File: src/rtl/instr_fetch_unit_if.sv
// Fetch-unit bus: instruction-memory request/response, redirect and decode-side handshake.
// The master modport is the fetch unit's view; the slave modport is the memory/consumer side.
interface instr_fetch_unit_if;
    logic        imem_req;
    logic [31:0] imem_addr;
    logic        imem_gnt;
    logic        imem_rvalid;
    logic [31:0] imem_rdata;
    logic        redirect_valid;
    logic [31:0] redirect_pc;
    logic        instr_valid;
    logic        instr_ready;
    logic [31:0] instr;
    logic [31:0] instr_pc;
    logic [31:0] instr_pc4;

    modport master (
        output imem_req, imem_addr,
        input  imem_gnt, imem_rvalid, imem_rdata,
        input  redirect_valid, redirect_pc,
        output instr_valid, instr, instr_pc, instr_pc4,
        input  instr_ready
    );

    modport slave (
        input  imem_req, imem_addr,
        output imem_gnt, imem_rvalid, imem_rdata,
        output redirect_valid, redirect_pc,
        input  instr_valid, instr, instr_pc, instr_pc4,
        output instr_ready
    );
endinterface

File: src/rtl/instr_fetch_unit.sv
// MIPS fetch stage: issues in-order imem requests, buffers words in a prefetch FIFO, flushes on redirect.
// Optional macro IFU_BYPASS_EN forwards a response straight to the consumer when the FIFO is empty.
module instr_fetch_unit #(
    parameter int unsigned DEPTH    = 4,
    parameter logic [31:0] RESET_PC = 32'h0000_0000
) (
    input logic                 clk,
    input logic                 reset,
    instr_fetch_unit_if.master  ifu
);
    localparam int PW = $clog2(DEPTH);
    localparam int CW = PW + 1;
    localparam logic [CW:0]   DEPTH_EXT = (CW + 1)'(DEPTH);
    localparam logic [CW-1:0] DEPTH_CNT = CW'(DEPTH);

    logic [31:0]   fetch_pc;
    logic [31:0]   resp_pc;
    logic [31:0]   fifo_instr [DEPTH];
    logic [31:0]   fifo_pc    [DEPTH];
    logic [PW-1:0] wr_ptr;
    logic [PW-1:0] rd_ptr;
    logic [CW-1:0] count;
    logic [CW-1:0] inflight;
    logic [CW-1:0] drop;

    logic          issue;
    logic          handshake;
    logic          rsp;
    logic          take;
    logic          push;
    logic          pop;
    logic          fifo_valid;
    logic          bypass_hit;
    logic [31:0]   redirect_target;
    logic [31:0]   out_pc;

    // count + inflight never exceeds DEPTH, which is what makes FIFO overflow impossible.
    always_comb begin
        redirect_target = ifu.redirect_pc & ~32'd3;
        issue      = reset && !ifu.redirect_valid
                     && (({1'b0, count} + {1'b0, inflight}) < DEPTH_EXT);
        handshake  = issue && ifu.imem_gnt;
        rsp        = reset && ifu.imem_rvalid;
        take       = rsp && (drop == '0) && !ifu.redirect_valid;
        fifo_valid = reset && (count != '0);
        pop        = fifo_valid && ifu.instr_ready;
`ifdef IFU_BYPASS_EN
        bypass_hit = take && (count == '0);
        push       = take && !(bypass_hit && ifu.instr_ready);
`else
        bypass_hit = 1'b0;
        push       = take;
`endif
    end

    always_comb begin
        ifu.imem_req    = issue;
        ifu.imem_addr   = fetch_pc;
        ifu.instr_valid = 1'b0;
        ifu.instr       = '0;
        out_pc          = '0;
        ifu.instr_pc4   = '0;
        if (fifo_valid) begin
            ifu.instr_valid = 1'b1;
            ifu.instr       = fifo_instr[rd_ptr];
            out_pc          = fifo_pc[rd_ptr];
        end else if (bypass_hit) begin
            ifu.instr_valid = 1'b1;
            ifu.instr       = ifu.imem_rdata;
            out_pc          = resp_pc;
        end
        ifu.instr_pc = out_pc;
        if (ifu.instr_valid) begin
            ifu.instr_pc4 = out_pc + 32'd4;
        end
    end

    // A redirect turns every outstanding request into one to drop; drop is recomputed, never accumulated.
    always_ff @(posedge clk) begin
        if (!reset) begin
            fetch_pc <= RESET_PC;
            resp_pc  <= RESET_PC;
            wr_ptr   <= '0;
            rd_ptr   <= '0;
            count    <= '0;
            inflight <= '0;
            drop     <= '0;
        end else begin
            inflight <= inflight + CW'(handshake) - CW'(rsp);
            if (ifu.redirect_valid) begin
                fetch_pc <= redirect_target;
                resp_pc  <= redirect_target;
                wr_ptr   <= '0;
                rd_ptr   <= '0;
                count    <= '0;
                drop     <= inflight - CW'(rsp);
            end else begin
                if (handshake) begin
                    fetch_pc <= fetch_pc + 32'd4;
                end
                if (rsp && (drop != '0)) begin
                    drop <= drop - 1'b1;
                end
                if (take) begin
                    resp_pc <= resp_pc + 32'd4;
                end
                if (push) begin
                    wr_ptr <= wr_ptr + 1'b1;
                end
                if (pop) begin
                    rd_ptr <= rd_ptr + 1'b1;
                end
                count <= count + CW'(push) - CW'(pop);
            end
        end
    end

    always_ff @(posedge clk) begin
        if (push) begin
            fifo_instr[wr_ptr] <= ifu.imem_rdata;
            fifo_pc[wr_ptr]    <= resp_pc;
        end
    end

    assert property (@(posedge clk) disable iff (!reset) push |-> (count != DEPTH_CNT));

endmodule
File: src/flat_wrapper.sv
// flat-port wrapper written by rule: the top's interface ports become plain ports
module instr_fetch_unit_flat 
#(
    parameter int unsigned DEPTH    = 4,
    parameter logic [31:0] RESET_PC = 32'h0000_0000
)
  (clk, reset, ifu_imem_req, ifu_imem_addr, ifu_imem_gnt, ifu_imem_rvalid, ifu_imem_rdata, ifu_redirect_valid, ifu_redirect_pc, ifu_instr_valid, ifu_instr, ifu_instr_pc, ifu_instr_pc4, ifu_instr_ready);
  instr_fetch_unit_if ifu_i ();
  input logic clk;
  input logic reset;
  output wire logic [$bits(ifu_i.imem_req)-1:0] ifu_imem_req;
  output wire logic [$bits(ifu_i.imem_addr)-1:0] ifu_imem_addr;
  input wire logic [$bits(ifu_i.imem_gnt)-1:0] ifu_imem_gnt;
  input wire logic [$bits(ifu_i.imem_rvalid)-1:0] ifu_imem_rvalid;
  input wire logic [$bits(ifu_i.imem_rdata)-1:0] ifu_imem_rdata;
  input wire logic [$bits(ifu_i.redirect_valid)-1:0] ifu_redirect_valid;
  input wire logic [$bits(ifu_i.redirect_pc)-1:0] ifu_redirect_pc;
  output wire logic [$bits(ifu_i.instr_valid)-1:0] ifu_instr_valid;
  output wire logic [$bits(ifu_i.instr)-1:0] ifu_instr;
  output wire logic [$bits(ifu_i.instr_pc)-1:0] ifu_instr_pc;
  output wire logic [$bits(ifu_i.instr_pc4)-1:0] ifu_instr_pc4;
  input wire logic [$bits(ifu_i.instr_ready)-1:0] ifu_instr_ready;
  assign ifu_imem_req = ifu_i.imem_req;
  assign ifu_imem_addr = ifu_i.imem_addr;
  assign ifu_i.imem_gnt = ifu_imem_gnt;
  assign ifu_i.imem_rvalid = ifu_imem_rvalid;
  assign ifu_i.imem_rdata = ifu_imem_rdata;
  assign ifu_i.redirect_valid = ifu_redirect_valid;
  assign ifu_i.redirect_pc = ifu_redirect_pc;
  assign ifu_instr_valid = ifu_i.instr_valid;
  assign ifu_instr = ifu_i.instr;
  assign ifu_instr_pc = ifu_i.instr_pc;
  assign ifu_instr_pc4 = ifu_i.instr_pc4;
  assign ifu_i.instr_ready = ifu_instr_ready;
  instr_fetch_unit #(.DEPTH(DEPTH), .RESET_PC(RESET_PC)) u_core (.clk(clk), .reset(reset), .ifu(ifu_i));
endmodule
File: config.mk
export PLATFORM = ihp-sg13g2
export DESIGN_NAME = instr_fetch_unit_flat
export DESIGN_NICKNAME = d
export VERILOG_FILES = /design/src/rtl/instr_fetch_unit_if.sv /design/src/rtl/instr_fetch_unit.sv /design/src/flat_wrapper.sv
export SDC_FILE = /design/constraint.sdc
export NUM_CORES = 1
export LEC_CHECK = 0
export BUFFER_PORTS_ARGS = -buffer_cell sg13g2_buf_2
export CORE_MARGIN = 30
export CORE_UTILIZATION = 25
export CTS_BUF_LIST = sg13g2_buf_4
export DETAILED_ROUTE_END_ITERATION = 8
export PLACE_DENSITY = 0.44
export SYNTH_ARGS = -nofsm -noshare
export SYNTH_HDL_FRONTEND = slang
export SYNTH_SLANG_ARGS = --single-unit
File: constraint.sdc
create_clock -name clk -period 3.7 [get_ports clk]
set_input_delay 0.74 -clock clk [delete_from_list [all_inputs] [get_ports clk]]
set_output_delay 0.74 -clock clk [all_outputs]
set_load 0.02 [all_outputs]
# [Word level (Yosys, flattened, before mapping)]
# Memories as Yosys holds them, arrays and structs flattened. A register that Yosys moved wholly into a read port is not among the register bits.
# Cells that the tools add are included.
[word_totals] register_bits=77 ramBits=256 inputBits=70 output_inout_bits=130 wordCells=58 mem_count=2
[classes] n_addsub=12 order_cmp=1 muxes=16 n_bitwise=1 n_reduce_logical=17
[mem_list] memory="u_core.fifo_instr" words=4 word_bits=32 rd=1 rd_clocked_by_memory_dff=1 write_ports=1 line="instr_fetch_unit.sv:18" source="logic [31:0] fifo_instr [DEPTH];"
[mem_list] memory="u_core.fifo_pc" words=4 word_bits=32 rd=1 rd_clocked_by_memory_dff=1 write_ports=1 line="instr_fetch_unit.sv:19" source="logic [31:0] fifo_pc [DEPTH];"
[op_table] op="$mux 32" n=7
[op_table] op="$add 32x3->32 const B" n=3
[op_table] op="$logic_and 1x1->1" n=9
[op_table] op="$sub 3x1->3" n=3
[op_table] op="$mux 2" n=4
[op_table] op="$add 3x1->3" n=2
[op_table] op="$mux 3" n=2
[op_table] op="$reduce_bool 2->1" n=3
[op_table] op="$reduce_bool 3->1" n=2
[op_table] op="$add 2x1->2 const B" n=2
[op_table] op="$add 3x3->4" n=1
[op_table] op="$lt 4x3->1 const B" n=1
[op_table] op="$logic_not 3->1" n=1
[op_table] op="$mux 1" n=3
[op_table] op="$sub 3x1->3 const B" n=1
[op_table] op="$reduce_or 2->1" n=1
[op_table] op="$logic_not 1->1" n=1
[op_table] op="$not 1->1" n=1

# [Logic depth before layout (Yosys ltp)]
# Gate-level depths: netlist of run 1.
[depth] ltp_word=6 mapped_depth=10

# [Least setup slack after synthesis of run 1]
# Ideal clock, no wire load.
[synth_timing] path_type="input to output" from="in reset" to="out ifu_instr_pc4[31]" arrival_time_ns=1.843 t_required_ns=2.960 slack_ns=1.117 cell_stages=7 path_buffers=2 path_cell_list="buf_2 -> buf_2 -> nand3_1 -> nor4_2 -> nand4_1 -> nor4_2 -> xor2_1"
[synth_between] elab_chain_cells=4 elab_cells_between_ends=5 classes_between="add/sub (1); mux (3); reduce/logical (1)"
[synth_rtl] item="start, declared" line="flat_wrapper.sv:10" source="input logic reset;"
[synth_rtl] item="$logic_and 1x1->1 (*)" line="instr_fetch_unit.sv:45" source="fifo_valid = reset && (count != '0);"
[synth_rtl] item="$mux 32" line="instr_fetch_unit.sv:63" source="if (fifo_valid) begin"
[synth_rtl] item="$add 32x3->32" line="instr_fetch_unit.sv:74" source="ifu.instr_pc4 = out_pc + 32'd4;"
[synth_rtl] item="$mux 32 (*)" line="instr_fetch_unit.sv:73" source="if (ifu.instr_valid) begin"
[synth_rtl] item="end, declared" line="flat_wrapper.sv:21" source="output wire logic [$bits(ifu_i.instr_pc4)-1:0] ifu_instr_pc4;"
# Mark *: on every way between the ends. The rest lies on a longest branch, timed or not.

==> impl_results.md, run 1 <==
- # diodes: 0
- Die Wd: 402 µm
- Syn Area/Cell: 22.0 µm²
- Max-fanout violation count: 1
- DRT Pass-1 Iters: 6
- Worst-Margin Slew: 0.634 ns
- Clock transition at path regs: 0.05 ns
- Total gr overflow: 0
- Setup Crit Path Kind: flop to primary output
- Cells on Worst Hold Path: 2
- Clock root cell: buf_4
- Hold path endpoint: u_core.fifo_pc[1][16]
- Number of global-route vias before repair: 12.3k
- Final Hold Viols: 0
- Clock sink total: 323
- Fillcell total: 7688
- H-tree levels: 4
- Power density over the cells: 229 nW/µm²
- Outcome: finished with violations
- Die Span Y: 402 µm
- Metal4 Routed Length: 395 µm
- R2R cell count: 6
- Cell family with most CP delay: buffers and inverters
- Placer Congestion: 0.546
- RSZ-0062 raised after global routing: false
- GRT Total Usage: 5.39%
- Final Power: 7.95 mW
- IR drop worst, VDD: 2.55 mV
- Synth warn: 1
- Highest Signal Layer: Metal5
- Commonest non-fill, non-tap cells in the layout: 323 x tiehi, 321 x dfrbpq_1, 254 x mux2_1
- Fin util: 29.8%
- DRT Metal2 WL: 30.9 mm
- Initial antenna violation count: 1
- Max incr delay on CP: 0.42 ns
- Synth Register Bits: 323
- Drt total wl: 67.1 mm
- Final setup TNS: 0 ns
- Wire length on Metal3: 35.8 mm
- Well-Tap Cells: 0
- Starting density of the core: 25.2%
- Buf/Inv on CP: 6
- Latest clock arrival within the worst-skew pair: 0.50 ns
- WHS: 0.286 ns
- Pre-CTS WS: 0.312 ns
- CTS Buf Count: 79
- Site Rows: 90
- Post-route antenna net violation count: 0
- Cell mode on critical path: buf_1
- DRC: 0
- Most common cell after layout, fill and taps aside: tiehi
- Leakage: 5230 nW
- FF-to-FF setup slack: 1.75 ns
- I/O Buffers: 191
- Post-DR wirelength/cell: 34.3 µm
- Worst R2R Start: u_core.inflight[1]
- Iter 0 DRT Violations: 390
- Die Area: 162000 µm²
- Clk_skew: 0.0206 ns
- Sequential area share after synthesis: 54.1%
- Area Growth Syn to Fin: 18.5%
- Worst setup margin: 0.314 ns
- Core Area: 116000 µm²
- Max clock buf depth: 3
- Worst rel slew slack: 74.7%
- Final slew viol count: 0
- Slowest CP cell: buf_1
- Tmin final: 3.39 ns
- CP startpoint kind: flop
- Nets: 1994
- Worst Hold Class: flop to flop
- Failing checks: fanout limit
- Period utilization: 91.5%
- Cts hold-fix bufs: 0
- Worst Setup End Kind: primary output
- FMAX: 295 MHz
- CTS tree: built
- Max-cap violation count: 0
- Reg2reg end: u_core.ifu.imem_addr[14]
- Fraction of layout cells with a size suffix above 1: 15.8%
- Post-synth cell types: 35
- CP Max Fanout: 8
- Vias: 10.9k
- Top-Level Pins: 200
- Final setup fails: 0
- Worst-path cell chain: buf_16, buf_1, buf_1, buf_1, buf_2, mux4_1, and2_1, buf_2
- Critical Path RT: 2.96 ns
- Hold Startpoint: u_core.fifo_pc[1][16]
- Vias per cell: 5.59
- First-pass GRT wire length: 96.5 mm
- Final HPWL from detailed placement: 52.8 mm
- Post-Syn Instances: 1329
- Largest net degree at the start of global routing: 17
- Cell Area, Synth: 29200 µm²
- Worst EP arrival: 2.65 ns
-- stage by stage --
stage	cells	cell area, µm²
after global placement	1840	33200
after CTS	1952	34600
after global routing	1953	34600
final	1953	34600
after floorplan	1656	31600
after detailed placement	1840	33200
-- flip-flops by register name, indices dropped and copies added, names as in the netlist, named ones only --
name and count:
u_core.drop 3, u_core.inflight 3, u_core.ifu.imem_addr 30, u_core.fifo_pc 120, u_core.resp_pc 30, u_core.count 3
u_core.wr_ptr 2, u_core.rd_ptr 2, u_core.fifo_instr 128
-- report_power, final --
group          switching [mW]  total (mW)  internal, mW
combinational           0.377       0.821         0.444
sequential              0.157        5.38          5.22
clock                   0.917        1.75         0.828
-- how the worst max path moves through the flow --
| stage | from | to | slack (ns) | cells past startpoint |
|---|---|---|---|---|
| 6_report | flop | ifu_instr[14] | 0.31 | 8 |
| 5_1_grt | u_core.count[0] | ifu_instr_pc4[31] | 0.04 | 8 |
| 4_1_cts | flop | ifu_instr[14] | 0.006 | 7 |
| 3_5_place_dp | flop | ifu_instr_pc4[31] | 0.31 | 8 |
| 3_3_place_gp | flop | ifu_instr_pc4[31] | 0.34 | 8 |
| 2_1_floorplan | reset | ifu_instr_pc4[31] | 1.12 | 7 |
-- layer usage --
metal / global-route usage [%] / up-vias
Metal1: - / 5880
Metal4: 0 / 4
Metal5: 0 / -
Metal2: 11.1 / 4968
Metal3: 10.4 / 59
-- logic make-up (layout without fill, tap and decap cells) --
logic type | after synthesis | in the layout | share of synthesized area (%)
multiplexers | 316 | 316 | 23.8
XOR/XNOR | 62 | 62 | 3.08
AND/OR/NAND/NOR | 337 | 337 | 10.5
other | 2 | 329 | 0.0496
AO/OA/AOI/OAI | 131 | 131 | 4.17
flip-flops | 323 | 323 | 54.1
buffers and inverters | 158 | 455 | 4.28
-- cell usage after synthesis (all sizes together) --
cell type	instances	share of area, %
dfrbpq	323	54
nand4	19	0.71
mux4	62	8.1
nand3b	1	0.043
or2	4	0.12
a21o	1	0.043
tielo	1	0.025
nand3	26	0.81
or3	3	0.13
tiehi	1	0.025
a221oi	3	0.15
inv	31	0.58
buf	127	3.7
mux2	254	16
nor4	10	0.52
xor2	25	1.2
nor2	59	1.5
a22oi	6	0.22
and2	82	2.5
or4	2	0.099
nand2	70	1.7
and3	10	0.43
xnor2	37	1.8
a21oi	68	2.1
nor3	23	0.74
and4	13	0.65
nor2b	7	0.22
o21ai	53	1.6
nand2b	8	0.25
-- worst reg2reg max path: stages, from the launching register on --
cell and delay [ns]:
dfrbpq_1 0.25, and2_1 0.10, nor4_1 0.34, nand4_1 0.64
nor3_1 0.28, xnor2_1 0.15, a21oi_1 0.08
-- timing repair --
action	in CTS	in global routing
endpoints found under the hold margin	0	0
resized for setup	5	8
setup endpoints to repair	17	13
setup buffers	2	1
pin swaps	2	2
gates cloned	0	0
-- area by class of cell --
cell class                      count  area (µm²)  share of cell area [%]
Clock buffer                       81        1180                    3.39
Sequential cell                   323       15800                    45.7
Timing Repair Buffer              314        2760                    7.98
Multi-Input combinational cell    846       12200                    35.1
Inverter                           31         169                   0.487
Tie cell                          329        2390                    6.89
Clock inverter                     29         165                   0.477
Note: power is estimated with default switching activity, not from simulation.
==> run 2, diff against run 1 <==
--- a/config.mk
+++ b/config.mk
@@ -10,6 +10,7 @@
 export CORE_UTILIZATION = 25
 export CTS_BUF_LIST = sg13g2_buf_4
 export DETAILED_ROUTE_END_ITERATION = 8
+export GPL_ROUTABILITY_DRIVEN = 0
 export PLACE_DENSITY = 0.44
 export SYNTH_ARGS = -nofsm -noshare
 export SYNTH_HDL_FRONTEND = slang
==> constraint.sdc (replaced) <==
create_clock -name clk -period 4.1 [get_ports clk]
set_input_delay 0.82 -clock clk [delete_from_list [all_inputs] [get_ports clk]]
set_output_delay 0.82 -clock clk [all_outputs]
set_load 0.02 [all_outputs]
==> run 2 against run 1 <==
Net effect:
- the run still ends with fanout limit unresolved
- global-route usage about the same
- sequential power decreased by 9.9%
- flip-flop and latch count unchanged
- die area unchanged
- combinational power decreased by 11%
- hold slack improved by 0.0025 ns
- first-iteration DRC count decreased by 1.0%
- critical path type unchanged
==> impl_results.md, run 2 (synthesis results as in run 1) <==
- Number of global-route vias before repair: 12.4k (was 12.3k)
- Routing usage on Metal3: 10.5% (was 10.4%)
- Max-fanout violation count: 1 (unchanged)
- Site Rows: 90 (unchanged)
- Max clock buf depth: 3 (unchanged)
- Most flops, register: u_core.fifo_instr (unchanged)
- Hold path endpoint: u_core.fifo_pc[3][16] (was u_core.fifo_pc[1][16])
- DRT Pass-1 Iters: 4 (was 6)
- Nets: 1984 (was 1994)
- Final Hold Viols: 0 (unchanged)
- CP startpoint kind: flop (unchanged)
- Drt total wl: 66.9 mm (was 67.1 mm)
- Period utilization: 91.2%
- Reg2reg end: u_core.ifu.imem_addr[14] (unchanged)
- Max incr delay on CP: 0.32 ns (was 0.42 ns)
- WHS: 0.289 ns (was 0.286 ns)
- Die Wd: 402 µm (unchanged)
- Max-cap violation count: 0 (unchanged)
- Worst-path cell chain: buf_2, buf_2, mux4_1, and2_1, and4_1, nand4_1, buf_2, nor4_2, xor2_1, buf_2 (was buf_16, buf_1, buf_1, buf_1, buf_2, mux4_1, and2_1, buf_2)
- FF-to-FF setup slack: 2.18 ns (was 1.75 ns)
- Power density over the cells: 208 nW/µm² (was 229 nW/µm²)
- Worst EP arrival: 2.92 ns (was 2.65 ns)
- Final setup TNS: 0 ns (unchanged)
- Critical Path RT: 3.28 ns (was 2.96 ns)
- Iter 0 DRT Violations: 386 (was 390)
- Failing checks: fanout limit (unchanged)
- Latest clock arrival within the worst-skew pair: 0.47 ns (was 0.50 ns)
- IR drop worst, VDD: 2.32 mV (was 2.55 mV)
- CP Max Fanout: 8 (unchanged)
- Biggest regs: u_core.fifo_instr x128, u_core.fifo_pc x120 (unchanged)
- Total gr overflow: 0 (unchanged)
- Metal2 GRT Util: 11.0% (was 11.1%)
- Initial antenna violation count: 1 (unchanged)
- Final cell count without fillers: 1950 (was 1953)
- Die Span Y: 402 µm (unchanged)
- Final slew viol count: 0 (unchanged)
- Top-Level Pins: 200 (unchanged)
- Post-Place Cells: 1830 (was 1840)
- Clock sink total: 323 (unchanged)
- Busiest grt layer: Metal2 (unchanged)
- Slowest CP cell: dfrbpq_1 (was buf_1)
- Fin util: 29.7% (was 29.8%)
- CTS tree: built (unchanged)
- Worst rel slew slack: 75.7% (was 74.7%)
- Fillcell total: 7691 (was 7688)
- Worst-Margin Slew: 0.608 ns (was 0.634 ns)
- Cell mode on critical path: buf_2 (was buf_1)
- FMAX: 267 MHz
- Worst Hold Class: flop to flop (unchanged)
- Final Power: 7.20 mW (was 7.95 mW)
- Post-route antenna net violation count: 0 (unchanged)
- Commonest non-fill, non-tap cells in the layout: 323 x dfrbpq_1, 323 x tiehi, 254 x mux2_1 (was 323 x tiehi, 321 x dfrbpq_1, 254 x mux2_1)
- Core Area: 116000 µm² (unchanged)
- R2R cell count: 6 (unchanged)
- Largest net degree at the start of global routing: 17 (unchanged)
- Clk_skew: 0.0244 ns (was 0.0206 ns)
- Worst R2R Start: u_core.inflight[1] (unchanged)
- Metal4 Use GR: 0% (unchanged)
- Starting density of the core: 25.2% (unchanged)
- # diodes: 0 (unchanged)
- Fraction of layout cells with a size suffix above 1: 15.2% (was 15.8%)
- Final HPWL from detailed placement: 52.2 mm (was 52.8 mm)
- Area Growth Syn to Fin: 18.1% (was 18.5%)
- Clock root cell: buf_4 (unchanged)
- DRC: 0 (unchanged)
- I/O Buffers: 191 (unchanged)
- Vias: 10.9k (about the same)
- First-pass GRT wire length: 97.1 mm (was 96.5 mm)
- Cells on Worst Hold Path: 2 (unchanged)
- RSZ-0062 raised after global routing: false (unchanged)
- Die Area: 162000 µm² (unchanged)
- Outcome: finished with violations (unchanged)
- Max reg flops: 128 (unchanged)
- Well-Tap Cells: 0 (unchanged)
- Hold Startpoint: u_core.fifo_pc[3][16] (was u_core.fifo_pc[1][16])
- Tmin final: 3.74 ns
- Clock transition at path regs: 0.04 ns (was 0.05 ns)
- Leakage: 5230 nW (about the same)
- Setup Crit Path Kind: flop to primary output (unchanged)
- H-tree levels: 4 (unchanged)
- CTS Buf Count: 79 (unchanged)
- Worst Setup End Kind: primary output (unchanged)
- Post-DR wirelength/cell: 34.3 µm (about the same)
- Final setup fails: 0 (unchanged)
- Vias per cell: 5.58 (was 5.59)
- GRT Total Usage: 5.37% (was 5.39%)
-- run 2: cell types whose count changed in the layout (fill, tap and decap cells not counted) --
cell      delta
and4_1       +1
and4_2       -1
buf_1        +2
buf_16       -1
buf_2        -6
buf_4        -4
buf_8        -1
dfrbpq_1     +2
dfrbpq_2     -2
inv_1        +4
inv_2        +1
inv_4        +2
-- run 2: what timing repair did --
| item | 4_1_cts | 5_1_grt |
|---|---|---|
| pin swaps | 1 | 1 |
| setup buffers | 2 | 1 |
| hold buffers | 0 | 0 |
| endpoints found under the setup margin | 1 | 1 |
| gates resized for setup | 1 | 0 |
-- run 2: final cells by class --
cell class	count	area, µm²	share of cell area (%)
repair buffers	304	2600	7.52
clock inverters	36	216	0.626
inverters	31	169	0.489
clock buffers	81	1180	3.41
multi-input cells	846	12100	35.2
tie cells	329	2390	6.92
flip-flops and latches	323	15800	45.8
-- run 2: report_power, final --
group	internal (mW)	switching (mW)	total [mW]
Clock	0.757	0.852	1.61
Combinational	0.399	0.335	0.734
Sequential	4.71	0.139	4.85
Total	5.87	1.33	7.20
-- run 2: how the worst max path moves through the flow --
| stage | end | slack (ns) | depth (start not counted) |
|---|---|---|---|
| floorplan | ifu_instr_pc4[31] | 1.36 | 7 |
| global placement | ifu_instr_pc4[31] | 0.42 | 9 |
| detailed placement | ifu_instr_pc4[31] | 0.39 | 9 |
| CTS | ifu_instr_pc4[31] | 0.15 | 9 |
| global route | ifu_instr_pc4[31] | 0.02 | 9 |
| finish | ifu_instr_pc4[31] | 0.36 | 10 |
-- run 2: per-layer routing --
| layer | wire, µm | vias up |
|---|---|---|
| Metal5 | 14 | - |
| Metal4 | 76 | 2 |
| Metal3 | 35700 | 31 |
| Metal2 | 31100 | 4958 |
| Metal1 | - | 5883 |
-- run 2: metrics by stage --
stage	setup WS (ns)	instance area, µm²
after floorplan	1.36	31600
after global placement	0.420	33100
after detailed placement	0.387	33100
after CTS	0.155	34500
after global routing	0.0174	34500
final	0.360	34500
-- run 2: critical path: cells and delay by family, from the launching register on --
kind	cells	cell delay, ns
DFF	1	0.32
and+or+nand+nor	4	0.73
xor gates and xnor gates	1	0.26
buffers and inverters	4	0.85
muxes	1	0.28
==> run 3, diff against run 2 <==
==> constraint.sdc (replaced) <==
create_clock -name clk -period 4.1 [get_ports clk]
set_input_delay 0 -clock clk [delete_from_list [all_inputs] [get_ports clk]]
set_output_delay 0 -clock clk [all_outputs]
set_load 0.02 [all_outputs]
==> run 3 against run 2 <==
Net effect:
- the flow still finishes with violations (fanout limit)
- sequential power barely moved
- clock skew rose by 0.0066 ns
- global-route usage rose by 0.12 points
- sequential share of layout area fell by 1.8 points
- critical endpoint unchanged
==> impl_results.md, run 3 (synthesis results as in run 1) <==
- Hold path endpoint: u_core.ifu.imem_addr[25] (was u_core.fifo_pc[3][16])
- WHS: 0.0705 ns (was 0.289 ns)
- RSZ-0062 raised after global routing: false (unchanged)
- Slowest CP cell: dfrbpq_1 (unchanged)
- Initial antenna violation count: 1 (unchanged)
- Worst EP arrival: 3.41 ns (was 2.92 ns)
- FF-to-FF setup slack: 1.77 ns (was 2.18 ns)
- Layout Cell Area excl Fill: 36000 µm² (was 34500 µm²)
- CTS Buf Count: 80 (was 79)
- Power density over the cells: 201 nW/µm² (was 208 nW/µm²)
- Top-Level Pins: 200 (unchanged)
- Final Hold Viols: 0 (unchanged)
- Final setup fails: 0 (unchanged)
- Worst Setup End Kind: primary output (unchanged)
- Number of global-route vias before repair: 12.7k (was 12.4k)
- Worst Hold Class: input port to flop (was flop to flop)
- Die Wd: 402 µm (unchanged)
- Reg2reg end: u_core.ifu.imem_addr[3] (was u_core.ifu.imem_addr[14])
- DRT Pass-1 Iters: 4 (unchanged)
- Biggest regs: u_core.fifo_instr x128, u_core.fifo_pc x120 (unchanged)
- Worst-Margin Slew: 0.616 ns (was 0.608 ns)
- Max clock buf depth: 3 (unchanged)
- Final slew viol count: 0 (unchanged)
- Worst-path cell chain: buf_2, buf_1, mux4_1, and4_1, and4_1, nand4_1, nor4_2, xor2_1, buf_2 (was buf_2, buf_2, mux4_1, and2_1, and4_1, nand4_1, buf_2, nor4_2, xor2_1, buf_2)
- Core Area: 116000 µm² (unchanged)
- Latest clock arrival within the worst-skew pair: 0.51 ns (was 0.47 ns)
- Resize count post-CTS: 0 (was 1)
- Hold Startpoint: ifu_redirect_pc[25] (was u_core.fifo_pc[3][16])
- Worst R2R Start: u_core.inflight[1] (unchanged)
- Commonest non-fill, non-tap cells in the layout: 323 x dfrbpq_1, 323 x tiehi, 254 x mux2_1 (unchanged)
- Post-DP Area: 33100 µm² (about the same)
- Leakage: 5180 nW (was 5230 nW)
- Clock root cell: buf_4 (unchanged)
- Post-route antenna net violation count: 0 (unchanged)
- H-tree levels: 4 (unchanged)
- Period utilization: 83.1% (was 91.2%)
- CP startpoint kind: flop (unchanged)
- Post-CTS setup buffer count: 0 (was 2)
- Final HPWL from detailed placement: 52.6 mm (was 52.2 mm)
- Max-cap violation count: 0 (unchanged)
- Iter 0 DRT Violations: 372 (was 386)
- Max-fanout violation count: 1 (unchanged)
- # diodes: 0 (unchanged)
- Setup Crit Path Kind: flop to primary output (unchanged)
- Clock transition at path regs: 0.04 ns (about the same)
- Well-Tap Cells: 0 (unchanged)
- Max incr delay on CP: 0.39 ns (was 0.32 ns)
- Outcome: finished with violations (unchanged)
- Post-DR wirelength/cell: 33.4 µm (was 34.3 µm)
- IR drop worst, VDD: 2.19 mV (was 2.32 mV)
- Critical Path RT: 4.10 ns (was 3.28 ns)
- Max reg flops: 128 (unchanged)
- Die Area: 162000 µm² (unchanged)
- DRC: 0 (unchanged)
- Nets: 2077 (was 1984)
- First-pass GRT wire length: 98.7 mm (was 97.1 mm)
- Largest net degree at the start of global routing: 17 (unchanged)
- Starting density of the core: 25.2% (unchanged)
- Clock sink total: 323 (unchanged)
- Cells on Worst Hold Path: 4 (was 2)
- Fraction of layout cells with a size suffix above 1: 14.0% (was 15.2%)
- Failing checks: fanout limit (unchanged)
- I/O Buffers: 191 (unchanged)
- Most flops, register: u_core.fifo_instr (unchanged)
- Vias per cell: 5.52 (was 5.58)
- CTS tree: built (unchanged)
- GRT Total Usage: 5.49% (was 5.37%)
- Tmin final: 3.41 ns (was 3.74 ns)
- FMAX: 294 MHz (was 267 MHz)
- Area Growth Syn to Fin: 23.0% (was 18.1%)
- Site Rows: 90 (unchanged)
- Total gr overflow: 0 (unchanged)
- R2R cell count: 8 (was 6)
- CP Max Fanout: 8 (unchanged)
- Worst rel slew slack: 75.5% (was 75.7%)
- Die Span Y: 402 µm (unchanged)
- Fin util: 31.0% (was 29.7%)
- Clk_skew: 0.0311 ns (was 0.0244 ns)
- Drt total wl: 68.0 mm (was 66.9 mm)
- Final setup TNS: 0 ns (unchanged)
- Vias: 11.2k (was 10.9k)
-- run 3: critical path, delay by kind of cell, from the launching register on --
family	cells	cell delay, ns
xor+xnor	1	0.19
mux	1	0.29
buf+inv	3	0.76
flops	1	0.39
simple gates	4	1.27
-- run 3: stage by stage --
| step | std cells | setup WS (ns) | power, mW |
|---|---|---|---|
| after floorplan | 1656 | 2.52 | 5.40 |
| after global placement | 1831 | 1.10 | 5.63 |
| after detailed placement | 1831 | 1.10 | 5.64 |
| after CTS | 2018 | 0.534 | 7.29 |
| after global routing | 2036 | 0.319 | 7.55 |
| final | 2036 | 0.694 | 7.24 |
-- run 3: routing by layer --
metal   up-vias  global-route usage, %  wire length, µm  share of wire (%)
Metal4        2                      0              742                1.1
Metal2     5114                   11.3            31100                 46
Metal1     6061                      -                -                  -
Metal5        -                      0                7              0.010
Metal3       60                   10.7            36100                 53
-- run 3: repair_timing --
item | CTS | global route
hold buffers | 76 | 18
endpoints found under the hold margin | 201 | 45
setup endpoints to repair | 0 | 0
-- run 3: worst max path at each step --
stage,startpoint,end,slack (ns),cells after the start
2_1_floorplan,flop,ifu_instr_pc4[31],2.52,8
3_3_place_gp,flop,ifu_instr_pc4[31],1.10,9
3_5_place_dp,flop,ifu_instr_pc4[31],1.10,9
4_1_cts,flop,ifu_instr_pc4[31],0.53,9
5_1_grt,flop,ifu_instr_pc4[31],0.32,9
6_report,flop,ifu_instr_pc4[31],0.69,9
-- run 3: area by class of cell --
cell class / instances / area (µm²)
timing repair buffer: 396 / 4080
sequential: 323 / 15800
clock inverter: 30 / 181
clock buffer: 81 / 1180
fill: 7567 / 80100
multi-input combinational: 846 / 12100
inverter: 31 / 169
tie: 329 / 2390
-- run 3: power by group --
group	total [mW]	switching (mW)	internal (mW)
logic	0.784	0.335	0.448
clock network	1.60	0.845	0.752
registers	4.85	0.141	4.71
total	7.24	1.32	5.91
